This run uses the ASAP7 PDK with modified .lib files. The gates' delay, capacitance and power values were changed, so the results differ from those of the original ASAP7. The other PDK files (.lef, .gds, wire RC) are unchanged.

$ cat src/rtl/benes_ingress_ctrl.sv
// Ingress FIFO feeding a 5-stage Benes network with per-stage skewed switch settings.
// Head issues every non-empty cycle; out_valid lands NET_LAT+2 edges after acceptance into an empty FIFO.
module benes_ingress_ctrl #(
  parameter int DEPTH   = 4,
  parameter int NET_LAT = 4
) (
  input  logic                   clk,
  input  logic                   rst_n,
  input  logic                   in_valid,
  output logic                   in_ready,
  input  logic [3:0]             in_data [7:0],
  input  logic [3:0]             in_cfg [4:0],
  output logic [3:0]             net_i_port [7:0],
  output logic [3:0]             net_switch_set [4:0],
  input  logic [3:0]             net_o_port [7:0],
  output logic                   out_valid,
  output logic [3:0]             out_data [7:0],
  output logic [$clog2(DEPTH):0] occupancy,
  output logic [15:0]            issue_cnt
);
  localparam int AW = $clog2(DEPTH);
  localparam int CW = AW + 1;

  logic [3:0]         mem_d [DEPTH-1:0][7:0];
  logic [3:0]         mem_c [DEPTH-1:0][4:0];
  logic [AW-1:0]      wr_ptr;
  logic [AW-1:0]      rd_ptr;
  logic               push;
  logic               issue;
  logic               issue_q;
  logic [NET_LAT-1:0] vld_sr;

  assign in_ready = (occupancy < CW'(DEPTH));
  assign push     = in_valid && in_ready;
  assign issue    = (occupancy != '0);

  always_ff @(posedge clk) begin
    if (push) begin
      for (int i = 0; i < 8; i++) mem_d[wr_ptr][i] <= in_data[i];
      for (int j = 0; j < 5; j++) mem_c[wr_ptr][j] <= in_cfg[j];
    end
  end

  always_ff @(posedge clk or negedge rst_n) begin
    if (!rst_n) begin
      wr_ptr    <= '0;
      rd_ptr    <= '0;
      occupancy <= '0;
      issue_cnt <= '0;
    end else begin
      if (push)  wr_ptr <= wr_ptr + 1'b1;
      if (issue) begin
        rd_ptr    <= rd_ptr + 1'b1;
        issue_cnt <= issue_cnt + 16'd1;
      end
      case ({push, issue})
        2'b10:   occupancy <= occupancy + 1'b1;
        2'b01:   occupancy <= occupancy - 1'b1;
        default: occupancy <= occupancy;
      endcase
    end
  end

  for (genvar i = 0; i < 8; i++) begin : g_lane
    assign net_i_port[i] = issue ? mem_d[rd_ptr][i] : 4'd0;
  end

  assign net_switch_set[0] = issue ? mem_c[rd_ptr][0] : 4'd0;

  // Stage k sees the word issued k cycles ago; bubbles carry a zero setting.
  for (genvar k = 1; k < 5; k++) begin : g_skew
    logic [3:0] sr [k];
    always_ff @(posedge clk or negedge rst_n) begin
      if (!rst_n) begin
        for (int d = 0; d < k; d++) sr[d] <= '0;
      end else begin
        sr[0] <= issue ? mem_c[rd_ptr][k] : 4'd0;
        for (int d = 1; d < k; d++) sr[d] <= sr[d-1];
      end
    end
    assign net_switch_set[k] = sr[k-1];
  end

  // The network captures i_port at the end of the issue cycle; its NET_LAT ranks follow that capture.
  always_ff @(posedge clk or negedge rst_n) begin
    if (!rst_n) begin
      issue_q   <= 1'b0;
      vld_sr    <= '0;
      out_valid <= 1'b0;
      for (int i = 0; i < 8; i++) out_data[i] <= '0;
    end else begin
      issue_q   <= issue;
      vld_sr[0] <= issue_q;
      for (int i = 1; i < NET_LAT; i++) vld_sr[i] <= vld_sr[i-1];
      out_valid <= vld_sr[NET_LAT-1];
      if (vld_sr[NET_LAT-1]) begin
        for (int i = 0; i < 8; i++) out_data[i] <= net_o_port[i];
      end
    end
  end

endmodule
$ cat config.mk
export PLATFORM = asap7
export DESIGN_NAME = benes_ingress_ctrl
export DESIGN_NICKNAME = d
export VERILOG_FILES = /design/src/rtl/benes_ingress_ctrl.sv
export SDC_FILE = /design/constraint.sdc
export NUM_CORES = 1
export LEC_CHECK = 0
export ABC_AREA = 0
export BC_NLDM_LIB_FILES = /design/modified/asap7sc7p5t_AO_RVT_FF_nldm_211120.lib /design/modified/asap7sc7p5t_INVBUF_RVT_FF_nldm_220122.lib /design/modified/asap7sc7p5t_OA_RVT_FF_nldm_211120.lib /design/modified/asap7sc7p5t_SIMPLE_RVT_FF_nldm_211120.lib /design/modified/asap7sc7p5t_SEQ_RVT_FF_nldm_220123.lib
export BUFFER_PORTS_ARGS = -buffer_cell BUFx2_ASAP7_75t_R
export CAP_MARGIN = 20
export CORE_UTILIZATION = 26
export CORNER = BC
export CTS_BUF_LIST = BUFx4_ASAP7_75t_R BUFx8_ASAP7_75t_R
export CTS_CLUSTER_DIAMETER = 20
export DETAILED_ROUTE_END_ITERATION = 8
export PLACE_DENSITY = 0.47
export SYNTH_ARGS = -nofsm -noshare
export SYNTH_HDL_FRONTEND = slang
export SYNTH_SLANG_ARGS = --single-unit
$ cat constraint.sdc
# times in ps, capacitances in fF
create_clock -name clk -period 221 [get_ports clk]
set_input_delay 44.2 -clock clk [delete_from_list [all_inputs] [get_ports clk]]
set_output_delay 44.2 -clock clk [all_outputs]
set_load 1 [all_outputs]
$ cat asap7_excerpts/config.mk
# Excerpt of asap7/config.mk
# A value set with ?= is a default, which the design's own settings replace.
export DONT_USE_CELLS          = *x1p*_ASAP7* *xp*_ASAP7*
export DONT_USE_CELLS          += SDF* ICG*
export IO_PLACER_H             ?= M4
export IO_PLACER_V             ?= M5
export MIN_ROUTING_LAYER       ?= M2
export MIN_CLK_ROUTING_LAYER   ?= M4
export MAX_ROUTING_LAYER       ?= M7
$ cat asap7_excerpts/tech.lef
# Excerpt of asap7/lef/asap7_tech_1x_201209.lef
LAYER M1
  TYPE ROUTING ;
  DIRECTION VERTICAL ;
  PITCH 0.036 ;
  WIDTH 0.018 ;
END M1
LAYER M2
  TYPE ROUTING ;
  DIRECTION HORIZONTAL ;
  WIDTH 0.018 ;
  PITCH 0.045 0.036 ;
END M2
LAYER M3
  TYPE ROUTING ;
  DIRECTION VERTICAL ;
  PITCH 0.036 ;
  WIDTH 0.018 ;
END M3
LAYER M4
  TYPE ROUTING ;
  DIRECTION HORIZONTAL ;
  PITCH 0.048 ;
  WIDTH 0.024 ;
END M4
LAYER M5
  TYPE ROUTING ;
  DIRECTION VERTICAL ;
  PITCH 0.048 ;
  WIDTH 0.024 ;
END M5
LAYER M6
  TYPE ROUTING ;
  DIRECTION HORIZONTAL ;
  PITCH 0.064 ;
  WIDTH 0.032 ;
END M6
LAYER M7
  TYPE ROUTING ;
  DIRECTION VERTICAL ;
  PITCH 0.064 ;
  WIDTH 0.032 ;
  TYPE ROUTING ;
  DIRECTION VERTICAL ;
END M7
# Excerpt of asap7/lef/asap7sc7p5t_28_R_1x_220121a.lef
SITE asap7sc7p5t
  CLASS CORE ;
  SIZE 0.054 BY 0.270 ;
END asap7sc7p5t
$ cat asap7_excerpts/setRC.tcl
# Excerpt of asap7/setRC.tcl
# Resistance in kohm and capacitance in fF, per um of wire. Final timing uses extracted values instead.
set_layer_rc -layer M2 -resistance 4.62311E-02 -capacitance 1.84542E-01
set_layer_rc -layer M3 -resistance 3.63251E-02 -capacitance 1.53955E-01
set_layer_rc -layer M4 -resistance 2.03083E-02 -capacitance 1.89434E-01
set_layer_rc -layer M5 -resistance 1.93005E-02 -capacitance 1.71593E-01
set_layer_rc -layer M6 -resistance 1.18619E-02 -capacitance 1.76146E-01
set_layer_rc -layer M7 -resistance 1.25311E-02 -capacitance 1.47030E-01
set_wire_rc -signal -resistance 3.23151E-02 -capacitance 1.73323E-01
set_wire_rc -clock -resistance 5.13971E-02 -capacitance 1.44549E-01
$ cat asap7_excerpts/modified/cells.lib
/* modified .lib (not the original values) */
/* An excerpt, not the whole library; the values are the modified ones that the flow read. Cells:
   for some kinds of gate, the type with the most instances after synthesis of the first run. It
   also covers part of the worst setup path after synthesis of the first run. Delay tables are given
   for some arcs of that path, cut to the rows and columns near its slews and loads. Of an arc's
   conditions, only those that set its delay on the path are kept. Further tables are examples, with
   their first few index points only. Units and nominal conditions, the same in each file, are given
   once. Everything else is left out. */
/* /design/modified/asap7sc7p5t_AO_RVT_FF_nldm_211120.lib (modified) */
library (asap7sc7p5t_AO_RVT_FF_nldm_211120) {
  delay_model : table_lookup;
  capacitive_load_unit (1,ff);
  leakage_power_unit : "1pW";
  time_unit : "1ps";
  voltage_unit : "1V";
  nom_voltage : 0.77;
  lu_table_template (delay_template_7x7_x1) {
    variable_1 : input_net_transition;
    variable_2 : total_output_net_capacitance;
  }
  power_lut_template (power_template_7x7_x1) {
    variable_1 : input_transition_time;
    variable_2 : total_output_net_capacitance;
  }
  cell (AO21x1_ASAP7_75t_R) {
    area : 0.08748;
    leakage_power () {
      value : 52.4897;
    }
    pin (Y) {
      direction : output;
      function : "(A1 * A2) + (B)";
      max_capacitance : 46.08;
      timing () {
        related_pin : "A1";
        timing_sense : positive_unate;
        timing_type : combinational;
        cell_rise (delay_template_7x7_x1) {
          index_1 ("5, 10, 20");
          index_2 ("0.72, 1.44");
          values ( \
            "10.4597, 12.3893", \
            "11.2044, 13.1372", \
            "12.4375, 14.4056" \
          );
        }
      }
      internal_power () {
        related_pin : "B";
        when : "(!A1 * !A2)";
        rise_power (power_template_7x7_x1) {
          index_1 ("5, 10, 20");
          index_2 ("0.72, 1.44");
          values ( \
            "0.156949, 0.164333", \
            "0.149413, 0.155489", \
            "0.145001, 0.150508" \
          );
        }
      }
    }
    pin (A1) {
      direction : input;
      capacitance : 0.483606;
    }
    pin (A2) {
      direction : input;
      capacitance : 0.494655;
    }
    pin (B) {
      direction : input;
      capacitance : 0.494881;
    }
  }
}
/* /design/modified/asap7sc7p5t_INVBUF_RVT_FF_nldm_220122.lib (modified) */
library (asap7sc7p5t_INVBUF_RVT_FF_nldm_211120) {
  lu_table_template (delay_template_7x7_x1) {
    variable_1 : input_net_transition;
    variable_2 : total_output_net_capacitance;
  }
  cell (BUFx2_ASAP7_75t_R) {
    area : 0.0729;
    leakage_power () {
      value : 67.8433;
    }
    pin (Y) {
      direction : output;
      function : "A";
      max_capacitance : 92.16;
      timing () {
        related_pin : "A";
        timing_sense : positive_unate;
        timing_type : combinational;
        cell_fall (delay_template_7x7_x1) {
          index_1 ("5, 10, 20");
          index_2 ("1.44, 2.88, 5.76");
          values ( \
            "10.85, 12.6405, 15.731", \
            "12.1767, 13.9685, 17.0354", \
            "14.7085, 16.5073, 19.5763" \
          );
        }
      }
    }
    pin (A) {
      direction : input;
      capacitance : 0.438552;
    }
  }
  cell (INVx1_ASAP7_75t_R) {
    area : 0.04374;
    leakage_power () {
      value : 28.3761;
    }
    pin (Y) {
      direction : output;
      function : "!A";
      max_capacitance : 46.08;
      timing () {
        related_pin : "A";
        timing_sense : negative_unate;
        timing_type : combinational;
        cell_fall (delay_template_7x7_x1) {
          index_1 ("20, 40, 80");
          index_2 ("2.88, 5.76");
          values ( \
            "12.4922, 18.4868", \
            "16.264, 23.7074", \
            "20.8983, 30.9954" \
          );
        }
      }
    }
    pin (A) {
      direction : input;
      capacitance : 0.670042;
    }
  }
}
/* /design/modified/asap7sc7p5t_OA_RVT_FF_nldm_211120.lib (modified) */
library (asap7sc7p5t_OA_RVT_FF_nldm_211120) {
  lu_table_template (delay_template_7x7_x1) {
    variable_1 : input_net_transition;
    variable_2 : total_output_net_capacitance;
  }
  cell (OA21x2_ASAP7_75t_R) {
    area : 0.10206;
    leakage_power () {
      value : 81.6912;
    }
    pin (Y) {
      direction : output;
      function : "(A1 * B) + (A2 * B)";
      max_capacitance : 92.16;
      timing () {
        related_pin : "B";
        timing_sense : positive_unate;
        timing_type : combinational;
        when : "(A1 * A2)";
        cell_fall (delay_template_7x7_x1) {
          index_1 ("5, 10, 20, 40");
          index_2 ("1.44, 2.88");
          values ( \
            "9.47545, 11.0592", \
            "10.7428, 12.3069", \
            "13.0665, 14.659", \
            "16.5337, 18.1955" \
          );
        }
      }
    }
    pin (A1) {
      direction : input;
      capacitance : 0.445217;
    }
    pin (A2) {
      direction : input;
      capacitance : 0.466913;
    }
    pin (B) {
      direction : input;
      capacitance : 0.458151;
    }
  }
}
/* /design/modified/asap7sc7p5t_SIMPLE_RVT_FF_nldm_211120.lib (modified) */
library (asap7sc7p5t_SIMPLE_RVT_FF_nldm_250407) {
  lu_table_template (delay_template_7x7) {
    variable_1 : input_net_transition;
    variable_2 : total_output_net_capacitance;
  }
  power_lut_template (power_template_7x7) {
    variable_1 : input_transition_time;
    variable_2 : total_output_net_capacitance;
  }
  cell (AND2x2_ASAP7_75t_R) {
    area : 0.08748;
    cell_leakage_power : 52.092;
    leakage_power () {
      value : 52.092;
    }
    pin (Y) {
      direction : output;
      function : "(A * B)";
      max_capacitance : 92.16;
    }
    pin (A) {
      direction : input;
      capacitance : 0.480698;
    }
    pin (B) {
      direction : input;
      capacitance : 0.490459;
    }
  }
  cell (AND3x1_ASAP7_75t_R) {
    area : 0.08748;
    pin (Y) {
      direction : output;
      function : "(A * B * C)";
      max_capacitance : 46.08;
      timing () {
        related_pin : "A";
        timing_sense : positive_unate;
        timing_type : combinational;
        cell_rise (delay_template_7x7) {
          index_1 ("5, 10");
          index_2 ("2.88, 5.76");
          values ( \
            "20.3195, 27.3542", \
            "21.4255, 28.4713" \
          );
        }
      }
    }
    pin (A) {
      direction : input;
      capacitance : 0.555324;
    }
    pin (B) {
      direction : input;
      capacitance : 0.52058;
    }
    pin (C) {
      direction : input;
      capacitance : 0.548604;
    }
  }
  cell (NAND2x1_ASAP7_75t_R) {
    area : 0.08748;
    cell_leakage_power : 87.6274;
    leakage_power () {
      value : 87.6274;
    }
    pin (Y) {
      direction : output;
      function : "(!A) + (!B)";
      max_capacitance : 46.08;
      timing () {
        related_pin : "A";
        timing_sense : negative_unate;
        timing_type : combinational;
        cell_rise (delay_template_7x7) {
          index_1 ("5, 10, 20");
          index_2 ("0.72, 1.44, 2.88");
          values ( \
            "6.5917, 8.29362, 11.6019", \
            "7.98488, 9.69697, 13.0278", \
            "10.4502, 12.4873, 15.9494" \
          );
        }
      }
      internal_power () {
        related_pin : "B";
        rise_power (power_template_7x7) {
          index_1 ("5, 10, 20");
          index_2 ("0.72, 1.44, 2.88");
          values ( \
            "0.499855, 0.546503, 0.589185", \
            "0.455897, 0.496369, 0.543444", \
            "0.440357, 0.464568, 0.49705" \
          );
        }
      }
    }
    pin (A) {
      direction : input;
      capacitance : 0.733706;
    }
    pin (B) {
      direction : input;
      capacitance : 0.734774;
    }
  }
  cell (NOR2x1_ASAP7_75t_R) {
    area : 0.08748;
    cell_leakage_power : 56.4237;
    leakage_power () {
      value : 56.4237;
    }
    pin (Y) {
      direction : output;
      function : "(!A * !B)";
      max_capacitance : 46.08;
      timing () {
        related_pin : "A";
        timing_sense : negative_unate;
        timing_type : combinational;
        cell_rise (delay_template_7x7) {
          index_1 ("5, 10");
          index_2 ("0.72, 1.44");
          values ( \
            "5.35426, 6.84497", \
            "6.316, 7.85429" \
          );
        }
      }
    }
    pin (A) {
      direction : input;
      capacitance : 0.947813;
    }
    pin (B) {
      direction : input;
      capacitance : 0.960645;
    }
  }
  cell (OR3x1_ASAP7_75t_R) {
    area : 0.08748;
    cell_leakage_power : 60.4296;
    leakage_power () {
      value : 60.4296;
    }
    pin (Y) {
      direction : output;
      function : "(A) + (B) + (C)";
      max_capacitance : 46.08;
      timing () {
        related_pin : "A";
        timing_sense : positive_unate;
        timing_type : combinational;
        cell_rise (delay_template_7x7) {
          index_1 ("5, 10");
          index_2 ("0.72, 1.44");
          values ( \
            "8.58756, 10.3768", \
            "9.79729, 11.5888" \
          );
        }
      }
    }
    pin (A) {
      direction : input;
      capacitance : 0.601399;
    }
    pin (B) {
      direction : input;
      capacitance : 0.564132;
    }
    pin (C) {
      direction : input;
      capacitance : 0.594567;
    }
  }
  cell (TIEHIx1_ASAP7_75t_R) {
    area : 0.04374;
    cell_leakage_power : 0.622689;
    leakage_power () {
      value : 0.622689;
    }
    pin (H) {
      direction : output;
      function : "1";
    }
  }
  cell (XNOR2x2_ASAP7_75t_R) {
    area : 0.16038;
    cell_leakage_power : 104.968;
    leakage_power () {
      value : 104.968;
    }
    pin (Y) {
      direction : output;
      function : "(A * B) + (!A * !B)";
      max_capacitance : 92.16;
      timing () {
        related_pin : "A";
        timing_sense : non_unate;
        timing_type : combinational;
        cell_rise (delay_template_7x7) {
          index_1 ("5, 10, 20");
          index_2 ("1.44, 2.88, 5.76");
          values ( \
            "24.8824, 27.6032, 32.4882", \
            "26.2688, 28.9962, 33.8762", \
            "28.6955, 31.4194, 36.312" \
          );
        }
      }
    }
    pin (A) {
      direction : input;
      capacitance : 0.725101;
    }
    pin (B) {
      direction : input;
      capacitance : 0.679608;
    }
  }
}
/* /design/modified/asap7sc7p5t_SEQ_RVT_FF_nldm_220123.lib (modified) */
library (asap7sc7p5t_SEQ_RVT_FF_nldm_220123) {
  lu_table_template (delay_template_7x7) {
    variable_1 : input_net_transition;
    variable_2 : total_output_net_capacitance;
  }
  power_lut_template (passive_power_template_7x1) {
    variable_1 : input_transition_time;
  }
  cell (DFFASRHQNx1_ASAP7_75t_R) {
    area : 0.37908;
    pin (QN) {
      direction : output;
      function : "IQN";
      max_capacitance : 46.08;
      timing () {
        related_pin : "CLK";
        timing_sense : non_unate;
        timing_type : rising_edge;
        cell_rise (delay_template_7x7) {
          index_1 ("5, 10, 20");
          index_2 ("1.44, 2.88");
          values ( \
            "44.5234, 50.9359", \
            "46.2011, 52.6167", \
            "49.1801, 55.5952" \
          );
        }
      }
    }
    pin (CLK) {
      direction : input;
      capacitance : 0.412585;
    }
    pin (D) {
      direction : input;
      capacitance : 0.511212;
    }
    pin (RESETN) {
      direction : input;
      capacitance : 0.658385;
    }
    pin (SETN) {
      direction : input;
      capacitance : 0.954857;
    }
    ff (IQN,IQNN) {
      clear : "!SETN";
      clocked_on : "CLK";
      next_state : "!D";
      preset : "!RESETN";
    }
  }
  cell (DFFHQNx1_ASAP7_75t_R) {
    area : 0.2916;
    leakage_power () {
      value : 152.205;
    }
    pin (QN) {
      direction : output;
      function : "IQN";
      max_capacitance : 46.08;
    }
    pin (CLK) {
      direction : input;
      capacitance : 0.428048;
      internal_power () {
        when : "(!D * !QN)";
        fall_power (passive_power_template_7x1) {
          index_1 ("5, 10");
          values ( \
            "1.46718, 1.45533" \
          );
        }
      }
    }
    pin (D) {
      direction : input;
      capacitance : 0.509507;
    }
    ff (IQN,IQNN) {
      clocked_on : "CLK";
      next_state : "!D";
    }
  }
}
Results with the modified .lib:
Word level (Yosys, flattened, before mapping)
Memories as Yosys holds them, arrays and structs flattened.
Index checks and enable logic that the tools add are counted.
{"block": "totals", "memories": 2, "inputBits": 87, "ff_bits": 101, "ramBits": 208, "out_inout_bits": 105}
{"block": "classes", "magnitude_cmp": 1, "n_mux": 16, "eq_ne": 2, "n_reduce_logical": 3, "addsub": 5}
{"memory": "mem_d", "depth": 4, "width": 32, "rd": 1, "rd_clocked_by_memory_dff": 0, "wr": 1, "line": "24", "source": "logic [3:0] mem_d [DEPTH-1:0][7:0];"}
{"memory": "mem_c", "depth": 4, "width": 20, "rd": 1, "rd_clocked_by_memory_dff": 0, "wr": 1, "line": "25", "source": "logic [3:0] mem_c [DEPTH-1:0][4:0];"}
{"cell": "$mux W4", "count": 13}
{"cell": "$add A16 B1 Y16 const B", "count": 1}
{"cell": "$pmux W3 S2", "count": 1}
{"cell": "$add A2 B1 Y2 const B", "count": 2}
{"cell": "$add A3 B1 Y3 const B", "count": 1}
{"cell": "$lt A3 B3 Y1 const B", "count": 1}
{"cell": "$reduce_bool A3 Y1", "count": 1}
{"cell": "$sub A3 B1 Y3 const B", "count": 1}
{"cell": "$eq A2 B1 Y1 const B", "count": 1}
{"cell": "$eq A2 B2 Y1 const B", "count": 1}
{"cell": "$mux W1", "count": 2}
{"cell": "$reduce_bool A2 Y1", "count": 1}
{"cell": "$logic_and A1 B1 Y1", "count": 1}

Longest topological paths before layout
Gate-level depths: netlist of the first run.
{"block": "logic_depth", "ltp_word": 4, "ltp_mapped": 7, "mapped_depth_nobuf": 4}

Worst setup path before layout of the first run
OpenSTA, ideal clock, no wires.
{"block": "synth_path", "path_type": "register to output", "start": "reg occupancy[2]", "end": "out net_i_port[0] (netlist bit)", "n_path_buf": 2, "path_stages_with_launch": 6, "arrival_ps": 125.0, "path_slack_ps": 51.8, "required_ps": 176.8, "path_cell_list": "DFFASRHQNx1 > BUFx6f > AND3x1 > INVx1 > BUFx2 > OA21x2"}
{"item": "start: declaration", "line": "18", "source": "output logic [$clog2(DEPTH):0] occupancy,"}
{"item": "start signal: assignment", "line": "57", "source": "2'b10: occupancy <= occupancy + 1'b1;"}
{"item": "start signal: assignment", "line": "58", "source": "2'b01: occupancy <= occupancy - 1'b1;"}
{"item": "start signal: assignment", "line": "59", "source": "default: occupancy <= occupancy;"}
{"item": "end: declaration", "line": "13", "source": "output logic [3:0] net_i_port [7:0],"}

Cells and area after synthesis of the first run, for the excerpt's cell types
{"lib_cell": "DFFHQNx1", "count": 208, "area_um2": 60.653}
{"lib_cell": "INVx1", "count": 206, "area_um2": 9.010}
{"lib_cell": "AO21x1", "count": 187, "area_um2": 16.359}
{"lib_cell": "NAND2x1", "count": 159, "area_um2": 13.909}
{"lib_cell": "OA21x2", "count": 108, "area_um2": 11.022}
{"lib_cell": "NOR2x1", "count": 107, "area_um2": 9.360}
{"lib_cell": "BUFx2", "count": 102, "area_um2": 7.436}
{"lib_cell": "DFFASRHQNx1", "count": 101, "area_um2": 38.287}
{"lib_cell": "AND2x2", "count": 88, "area_um2": 7.698}
{"lib_cell": "XNOR2x2", "count": 10, "area_um2": 1.604}
{"lib_cell": "OR3x1", "count": 8, "area_um2": 0.700}
{"lib_cell": "AND3x1", "count": 1, "area_um2": 0.087}
{"lib_cell": "TIEHIx1", "count": 1, "area_um2": 0.044}
{"lib_cell": "types not in the excerpt (11)", "count": 128, "area_um2": 15.178}
{"lib_cell": "all cells", "count": 1414, "area_um2": 191.348}

Worst setup path after synthesis of the first run, arc by arc
OpenSTA, ideal clock, no wires.
{"block": "synth_path_start", "path_type": "register to output", "launch_clock_arrival_ps": 0.0}
{"lib_cell": "DFFASRHQNx1", "arc": "CLK -> QN", "edge_in_out": "rise -> rise", "input_slew_ps": 0.0, "output_load_fF": 2.01, "arc_delay_ps": 45.4}
{"lib_cell": "BUFx6f", "arc": "A -> Y", "edge_in_out": "rise -> rise", "input_slew_ps": 24.2, "output_load_fF": 5.36, "arc_delay_ps": 14.2}
{"lib_cell": "AND3x1", "arc": "A -> Y", "edge_in_out": "rise -> rise", "input_slew_ps": 7.5, "output_load_fF": 3.52, "arc_delay_ps": 22.4}
{"lib_cell": "INVx1", "arc": "A -> Y", "edge_in_out": "rise -> fall", "input_slew_ps": 22.4, "output_load_fF": 3.55, "arc_delay_ps": 14.4}
{"lib_cell": "BUFx2", "arc": "A -> Y", "edge_in_out": "fall -> fall", "input_slew_ps": 18.9, "output_load_fF": 4.53, "arc_delay_ps": 18.0}
{"lib_cell": "OA21x2", "arc": "B -> Y", "edge_in_out": "fall -> fall", "input_slew_ps": 11.8, "output_load_fF": 1.00, "arc_delay_ps": 10.7}
{"block": "synth_capture", "arrival_ps": 125.0, "required_ps": 176.8, "path_slack_ps": 51.8}

Results with the modified .lib:
==> results of run 1 <==
[logic make-up after synthesis]
group	share of synthesized area
buffers and inverters	0.08717
flip-flops	0.5171
XOR/XNOR	0.01288
AO/OA/AOI/OAI	0.2108
AND/OR/NAND/NOR	0.1719
other	0.0002286
[cell usage in the layout, fill, tap and decap left out, types with 5 or more instances in the layout]
cell | netlist | routed
DFFASRHQNx1 | 101 | 101
OR3x1 | 8 | 7
OAI21x1 | 5 | 5
BUFx2 | 102 | 195
DFFHQNx1 | 208 | 208
AND2x2 | 88 | 88
TIEHIx1 | 1 | 101
OA21x2 | 108 | 108
AO21x1 | 187 | 187
BUFx8 | 0 | 60
NAND2x1 | 159 | 150
NOR2x1 | 107 | 107
INVx1 | 206 | 205
BUFx4 | 0 | 19
NAND2x2 | 0 | 9
OA211x2 | 104 | 104
BUFx12f | 0 | 14
BUFx6f | 1 | 18
BUFx3 | 1 | 71
XNOR2x2 | 10 | 10
[metrics by stage]
| stage | setup TNS, ps | util | cells | instance area (µm²) |
|---|---|---|---|---|
| 2_1_floorplan | 0 | - | 1514 | 195.7 |
| 3_3_place_gp | 0 | 0.2931 | 1897 | 214.1 |
| 3_5_place_dp | 0 | 0.2931 | 1897 | 214.1 |
| 4_1_cts | -264.6 | 0.3186 | 2029 | 232.7 |
| 5_1_grt | -530.2 | 0.3238 | 2050 | 236.5 |
| 6_report | -238.9 | 0.3238 | 2050 | 236.5 |
[worst register-to-register path, stage delays in order (launching register included)]
cell and delay [ps]:
DFFASRHQNx1 47, BUFx3 15, BUFx3 12, NAND2x1 14, OR3x2 39, BUFx6f 24
NAND2x1 16, OA21x2 12
[per-layer routing]
| layer | up-vias | routed length [µm] |
|---|---|---|
| M7 | - | 0 |
| M1 | 5096 | - |
| M3 | 556 | 1926 |
| M2 | 7218 | 2132 |
| M4 | 125 | 387 |
| M5 | 0 | 133 |
| M6 | 0 | 0 |
[area by class of cell]
cell class              count  area, µm²
fillers                  3480      493.9
flip-flops and latches    309      98.94
multi-input cells         794      76.37
repair buffers            305      27.70
clock buffers              78      12.33
inverters                 206      9.040
well taps                 251      7.319
tie cells                 101      4.418
clock inverters             6     0.3937
[cells in the mapped netlist (all sizes together)]
library cell	count	share of area
TIEHI	1	0.00023
OR3	8	0.0037
AO21	187	0.085
DFFASRHQN	101	0.20
NOR2	107	0.049
OR5	3	0.0018
OR4	3	0.0016
OA21	108	0.058
OR2	2	0.00091
BUF	104	0.040
INV	206	0.047
DFFHQN	208	0.32
OAI21	5	0.0030
AND4	3	0.0016
XNOR2	14	0.012
AND2	88	0.040
XOR2	1	0.00084
OA211	104	0.063
AO31	1	0.0012
AND3	1	0.00046
NAND2	159	0.073
[final timing paths]
path,to,slack (ps),cells past startpoint
min in group asynchronous,issue_cnt[15]$_DFFE_PN0P_,10,2
max in group asynchronous,out_data[18]$_DFFE_PN0P_,154,3
min reg2reg,g_skew[4].sr[6]$_DFF_PN0_,31,1
min,out_data[5]$_DFFE_PN0P_,6,2
max,net_i_port[26],-10,4
max reg2reg,mem_d[1][23]$_DFFE_PP_,31,7
[power groups by stage]
stage / Clock, mW / Sequential [mW] / Combinational (mW)
floorplan: 0 / 8.20 / 4.66
global placement: 0 / 8.24 / 5.52
detailed placement: 0 / 8.24 / 5.53
CTS: 2.45 / 8.16 / 5.91
global route: 2.52 / 8.20 / 6.44
finish: 2.40 / 8.16 / 6.16
[flip-flops by register name (all words and copies together) (netlist names)]
signal and flops:
net_switch_set 12, rd_ptr 2, occupancy 3, g_skew.sr 28, mem_d 128, issue_cnt 16
out_data 32, vld_sr 4, out_valid 1, mem_c 80, issue_q 1, wr_ptr 2
[what timing repair did]
action | 4_1_cts | 5_1_grt
endpoints found under the setup margin | 36 | 36
hold endpoints to repair | 32 | 1
pin swaps | 9 | 36
cloned | 10 | 10
setup buffers | 7 | 12
hold buffers | 31 | 1
gates resized for setup | 60 | 51
==> metrics, run 1 <==
All-Layer GR Usage=0.06270; initial DRC count=around 220; Die H=just under 30 µm; post-synthesis sequential area ratio=0.5171; critical path's slowest cell=DFFASRHQNx1; Hold/Removal Path Class=in -> reg; worst path bufs/invs=2; Hold WS=approximately 5.7 ps; largest net degree at the start of global routing=54; measured slew at the worst slew-check pin=slightly below 90 ps; Syn Std Cell Area=~190 µm²; CP top delay family=flip-flops; CTS tree=done; share of cells above drive strength 1=0.3986; RSZ-0062 raised after global routing=true; Antenna Cells=0; Mapped Cells=roughly 1.4k; GP Congestion=~0.52; reg2reg start=occupancy[2]$_DFFE_PN0P_; CTS sink count=roughly 310; Power, Total=16.72 mW; first-pass GRT wire length=6.841 mm; crit path launch=rd_ptr[0]$_DFFE_PN0P_; CP arrival=roughly 190 ps; required time of the critical path=between 150 and 200 ps; crit path time final=~230 ps; WL per Instance=2.234 µm; H-tree depth=2; critical path's largest stage delay=approximately 49 ps; Net Sw Power=between 3 and 4 mW; IO buf count=roughly 190; vias=between 10k and 15k; syn_area_per_cell=approximately 0.14 µm²; total die area=roughly 850 µm²; Max Fclk=around 4.3 GHz; CTS Buf Count=46; CP Max Fanout=27; Logic pwr share=0.369; Layout Nets=about 1.9k; Final setup viols=36; CP cell instances=BUFx10, OA211x2, OA21x2, BUFx2; synth warn=1; GR peak layer=M2; Internal Power=13.59 mW; flops & latches, synth=309; initial core utilization=0.2620; Post-DP HPWL=2.854 mm; Max Cap Viol=0; M3 Track Usage GR=0.1095; Core Area=between 700 and 800 µm²; P_leak=between 100 and 150 nW; total congestion overflow=0; Setup crit end kind=output pin; synth unique cells=24; Worst-path clk slew=8 ps; Place WS=30.42 ps; Site Rows=100; Min-Delay Startpoint=net_o_port[5]; CTS max path bufs=3; clock share of power=0.143; drt via density=6.339; area grow syn2layout=23.61%; M4 Use GR=0.02420; P per Cell Area=approximately 70000 nW/µm²; CP Launch Type=flop; DRC viols=0; failing checks=negative setup slack; Clock Latency Late Sink=around 49 ps; fin crit share=1.047; Routed Antenna Nets=0; Die X=roughly 30 µm; Max VDD drop=between 10000 and 15000 µV; Final Hold Viols=0; Slew headroom=0.7204; I/O pins=192; CTS Root Cell=BUFx8; status=finished with violations; final worst slack=-10.29 ps; Switching Share=0.1872; Setup CP Type=reg -> out; final wirelength=4.579 mm; sequential share of power=0.488; DRT Pass-1 Iters=4; GRT M2 Usage=0.1615; worst clock skew=roughly 2.5 ps; pins over their slew limit=0; vias in the first global route=about 12k
No activity file was read; power rests on OpenSTA's default activity.
==> inputs of run 2 (changes only) <==
Settings changed: CTS_BUF_LIST BUFx4_ASAP7_75t_R BUFx8_ASAP7_75t_R to unset.
Results with the modified .lib:
==> metrics, run 2 (same netlist as run 1, synthesis figures left out) <==
status=finished with violations; failing checks=negative setup slack; initial core utilization=0.2620; final worst slack=-14.41 ps; most common cell after layout, fill and taps aside=BUFx2; Site Rows=100; Layout Nets=1867; Clock Latency Late Sink=about 53 ps; crit path time final=235.4 ps; largest net degree at the start of global routing=54; DRC viols=0; All-Layer GR Usage=0.06123; WL per Instance=roughly 2.2 µm; CTS max path bufs=3; drt via density=roughly 6.3; fin area=roughly 240 µm²; worst path bufs/invs=4; Max Fclk=4.248 GHz; dpl cell area=214.1 µm²; final wirelength=4.520 mm; flip-flop count of the largest register after layout=~130; Setup CP Type=reg -> out; fillers=3455; share of cells above drive strength 1=0.3976; measured slew at the worst slew-check pin=87.13 ps; GP Congestion=~0.52; area grow syn2layout=23.42%; Slew headroom=0.7277; Core Area=between 700 and 800 µm²; Hold/Removal Path Class=in -> reg; Post-DP HPWL=between 2 and 3 mm; CP arrival=191 ps; total die area=848.4 µm²; IO buf count=approximately 190; Top cell by count, worst path=BUFx3; CP cell instances=BUFx3, BUFx12f, BUFx4f, NAND2x1, OA211x2, OA21x2, BUFx3; biggest regs=mem_d x128, mem_c x80, out_data x32; CP Max Fanout=5; critical path's largest stage delay=45 ps; Die X=between 20 and 30 µm; Antenna Cells=0; P per Cell Area=between 60000 and 70000 nW/µm²; I/O pins=192; vias in the first global route=11.71k; Die H=between 20 and 30 µm; CTS tree=done; worst clock skew=5.571 ps; CTS Buf Count=22; commonest cells after routing, fill and taps aside=BUFx2, DFFHQNx1, INVx1, AO21x1, NAND2x1; pins over their slew limit=0; H-tree depth=1; critical path's slowest cell=DFFASRHQNx1; first-pass GRT wire length=between 6 and 7 mm; Max Cap Viol=0; Max VDD drop=between 15000 and 20000 µV; CTS sink count=approximately 310; Worst-path clk slew=~8.9 ps; required time of the critical path=~180 ps; setup TNS=-403.8 ps; vias=roughly 13k; DRT Pass-1 Iters=4; Final Hold Viols=0; CP Launch Type=flop; CP top delay family=buffers and inverters; initial DRC count=approximately 270; Final setup viols=36; fin crit share=1.065; most flop-heavy register=mem_d; CTS Root Cell=BUFx8; P_leak=roughly 120 nW; Routed Antenna Nets=0; total congestion overflow=0; Setup crit end kind=output pin; RSZ-0062 raised after global routing=true
==> run 2: per-stage QoR <==
stage	utilization	hold slack, ps	instances	power (mW)	worst slack, ps
final	0.3233	3.379	2047	16.32	-14.41
after global routing	0.3233	0.8125	2047	16.75	-23.35
after CTS	0.3164	0.2590	2023	16.03	-13.24
after detailed placement	0.2931	32.58	1897	13.77	30.42
after global placement	0.2931	32.35	1897	13.77	34.03
after floorplan	-	25.61	1514	12.85	51.76
==> run 2: timing repair <==
action | 4_1_cts | 5_1_grt
hold buffers | 75 | 5
gates resized for setup | 47 | 64
cloned | 7 | 12
setup buffers | 4 | 8
hold endpoints to repair | 165 | 12
pin swaps | 0 | 38
setup endpoints to repair | 36 | 36
==> run 2: cell type report <==
class	count	area [µm²]	share of cell area
sequential	309	98.94	0.4189
timing repair buffer	346	30.62	0.1296
tap	251	7.319	0.03099
tie	101	4.418	0.01871
multi-input combinational	794	76.43	0.3236
clock buffer	33	8.719	0.03692
clock inverter	7	0.6853	0.002902
inverter	206	9.040	0.03828
==> run 2: worst paths after layout <==
kind	depth (start not counted)	start	slack, ps	to
min in group asynchronous	2	rst_n	7	issue_cnt[15]$_DFFE_PN0P_
min	2	in_data[31]	3	mem_d[1][31]$_DFFE_PP_
min reg2reg	1	vld_sr[2]$_DFF_PN0_	28	vld_sr[3]$_DFF_PN0_
max	7	rd_ptr[1]$_DFFE_PN0P_	-14	net_i_port[30]
max in group asynchronous	3	rst_n	156	net_switch_set[15]$_DFF_PN0_
max reg2reg	7	occupancy[2]$_DFFE_PN0P_	32	mem_c[1][16]$_DFFE_PP_
==> run 2: routing by layer <==
metal,vias up,GRT usage,share of wire,wire length [µm]
M3,536,0.1086,0.43,1932
M5,2,0.01182,0.027,121
M1,5110,-,-,-
M6,0,0,0,0
M2,7158,0.1614,0.47,2143
M4,89,0.01989,0.071,322
M7,-,0,0,0
==> run 2: power breakdown <==
| part | internal (mW) | switching, mW | total [mW] |
|---|---|---|---|
| clock | 1.33 | 0.700 | 2.03 |
| sequential | 7.64 | 0.503 | 8.14 |
| combinational | 4.23 | 1.92 | 6.15 |
==> inputs of run 3 (changes only) <==
Settings changed: CORE_MARGIN set to 1, PLACE_DENSITY 0.47 to 0.49, TNS_END_PERCENT set to 50.
Clock period 221 ps to 190 ps, I/O delays scaled along.
Results with the modified .lib:
==> metrics, run 3 (same netlist as run 1, synthesis figures left out) <==
largest net degree at the start of global routing=54; Hold/Removal Path Class=in -> async; Placed Cells=1909; CP arrival=roughly 180 ps; Top cell by count, worst path=BUFx6f; final wirelength=between 4 and 5 mm; sequential share of power=0.507; Site Rows=100; commonest cells after routing, fill and taps aside=BUFx2, DFFHQNx1, INVx1, AO21x1, NAND2x1; WL per Instance=between 2 and 2.5 µm; CP cell instances=BUFx6f, BUFx6f, NAND2x1, OA211x2, OA21x2, BUFx2; measured slew at the worst slew-check pin=~85 ps; Max VDD drop=21100 µV; reg2reg start=occupancy[2]$_DFFE_PN0P_; DRC viols=0; fin area=approximately 240 µm²; Power, Total=18.66 mW; DRT Pass-1 Iters=3; final std cells w/o fill=roughly 2.1k; Setup CP Type=reg -> out; post-layout util=0.3225; final worst slack=-31.83 ps; dpl cell area=approximately 220 µm²; H-tree depth=1; Die H=about 29 µm; clock share of power=0.133; failing checks=negative setup slack; register area=~99 µm²; flip-flop count of the largest register after layout=between 100 and 150; CTS Buf Count=22; pins over their slew limit=0; CP Launch Type=flop; required time of the critical path=between 150 and 200 ps; Core Area=roughly 730 µm²; most common cell after layout, fill and taps aside=BUFx2; fillers=3463; critical path's slowest cell=DFFASRHQNx1; RSZ-0062 raised after global routing=true; Die X=~29 µm; Post-DP HPWL=around 2.9 mm; initial DRC count=approximately 190; fin crit share=1.168; GP Congestion=between 0.5 and 0.6; Max Fclk=about 4.5 GHz; crit path time final=about 220 ps; P per Cell Area=79190 nW/µm²; P_leak=between 100 and 150 nW; multi-input logic area=75.85 µm²; CTS Root Cell=BUFx8; total die area=848.4 µm²; Worst-path clk slew=~9.5 ps; drt via density=between 6 and 7; Max Cap Viol=0; All-Layer GR Usage=0.05964; Setup crit end kind=output pin; share of cells above drive strength 1=0.4015; most flop-heavy register=mem_d; Antenna Cells=0; Slew headroom=0.7359; CTS max path bufs=3; status=finished with violations; worst clock skew=roughly 3.7 ps; Net Sw Power=3.506 mW; Final Hold Viols=0; Final setup viols=36; CTS tree=done; Clock Latency Late Sink=52 ps; Layout Nets=1894; vias=between 10k and 15k; critical path's largest stage delay=approximately 46 ps; r2r endpoint=mem_d[1][5]$_DFFE_PP_; total congestion overflow=0; IO buf count=about 190; initial core utilization=0.2620; Routed Antenna Nets=0; reg-to-reg slack, setup=between 15 and 20 ps; vias in the first global route=11.95k; CTS sink count=about 310; area grow syn2layout=23.12%; first-pass GRT wire length=approximately 6.6 mm; r2r worst-path depth=6; biggest regs=mem_d x128, mem_c x80, out_data x32; Logic pwr share=0.360; I/O pins=~190; CP Max Fanout=18; Switching Share=0.1879; Internal Power=15.15 mW
run 3: cell type report:
cell class                      count  share of cell area
Clock buffer                       34             0.03998
Clock inverter                      6            0.001609
Inverter                          206             0.03831
Multi-Input combinational cell    794              0.3219
Sequential cell                   309              0.4200
Tap cell                          251             0.03107
Tie cell                          101             0.01875
Timing Repair Buffer              373              0.1284
run 3: how the worst max path moves through the flow:
stage,start,endpoint,depth (start not counted)
after CTS,rd_ptr[1]$_DFFE_PN0P_,net_i_port[20],6
after global routing,rd_ptr[1]$_DFFE_PN0P_,net_i_port[26],6
final,rd_ptr[1]$_DFFE_PN0P_,net_i_port[20],6
after floorplan,occupancy[2]$_DFFE_PN0P_,mem_c[1][11]$_DFFE_PP_,7
after global placement,rd_ptr[1]$_DFFE_PN0P_,net_switch_set[0],6
after detailed placement,occupancy[2]$_DFFE_PN0P_,mem_d[1][0]$_DFFE_PP_,6
run 3: timing repair:
item	CTS	global route
pin swaps	0	12
hold endpoints to repair	203	2
setup endpoints to repair	36	36
resized for setup	10	28
gates cloned	0	0
hold buffers	120	2
setup buffers	2	1
run 3: stage by stage:
step           setup slack [ps]  TNS [ps]  hold slack [ps]
3_5_place_dp              16.36         0            32.66
5_1_grt                  -39.37     -1318          0.04843
4_1_cts                  -32.61     -1108          0.09859
6_report                 -31.83     -1006            2.904
3_3_place_gp              18.71         0            32.46
2_1_floorplan             24.50         0            19.41
run 3: routing by layer:
layer	share of wire	wire [µm]	global-route usage
M7	0	0	0
M6	0	0	0
M5	0.026	111	0.01065
M4	0.072	306	0.01720
M3	0.43	1829	0.1086
M2	0.47	2027	0.1566
run 3: critical path: cells and delay by family (launching register included):
| family | cells | cell delay (ps) |
|---|---|---|
| AO/OA/AOI/OAI | 2 | 33 |
| buffers and inverters | 3 | 41 |
| flip-flops | 1 | 46 |
| AND/OR/NAND/NOR | 1 | 6 |
run 3: power by group through the flow:
stage	registers, mW	clock network (mW)	logic, mW
5_1_grt	9.51	2.61	7.06
6_report	9.46	2.47	6.72
3_3_place_gp	9.59	0	6.52
2_1_floorplan	9.54	0	5.41
4_1_cts	9.47	2.53	6.68
3_5_place_dp	9.59	0	6.54
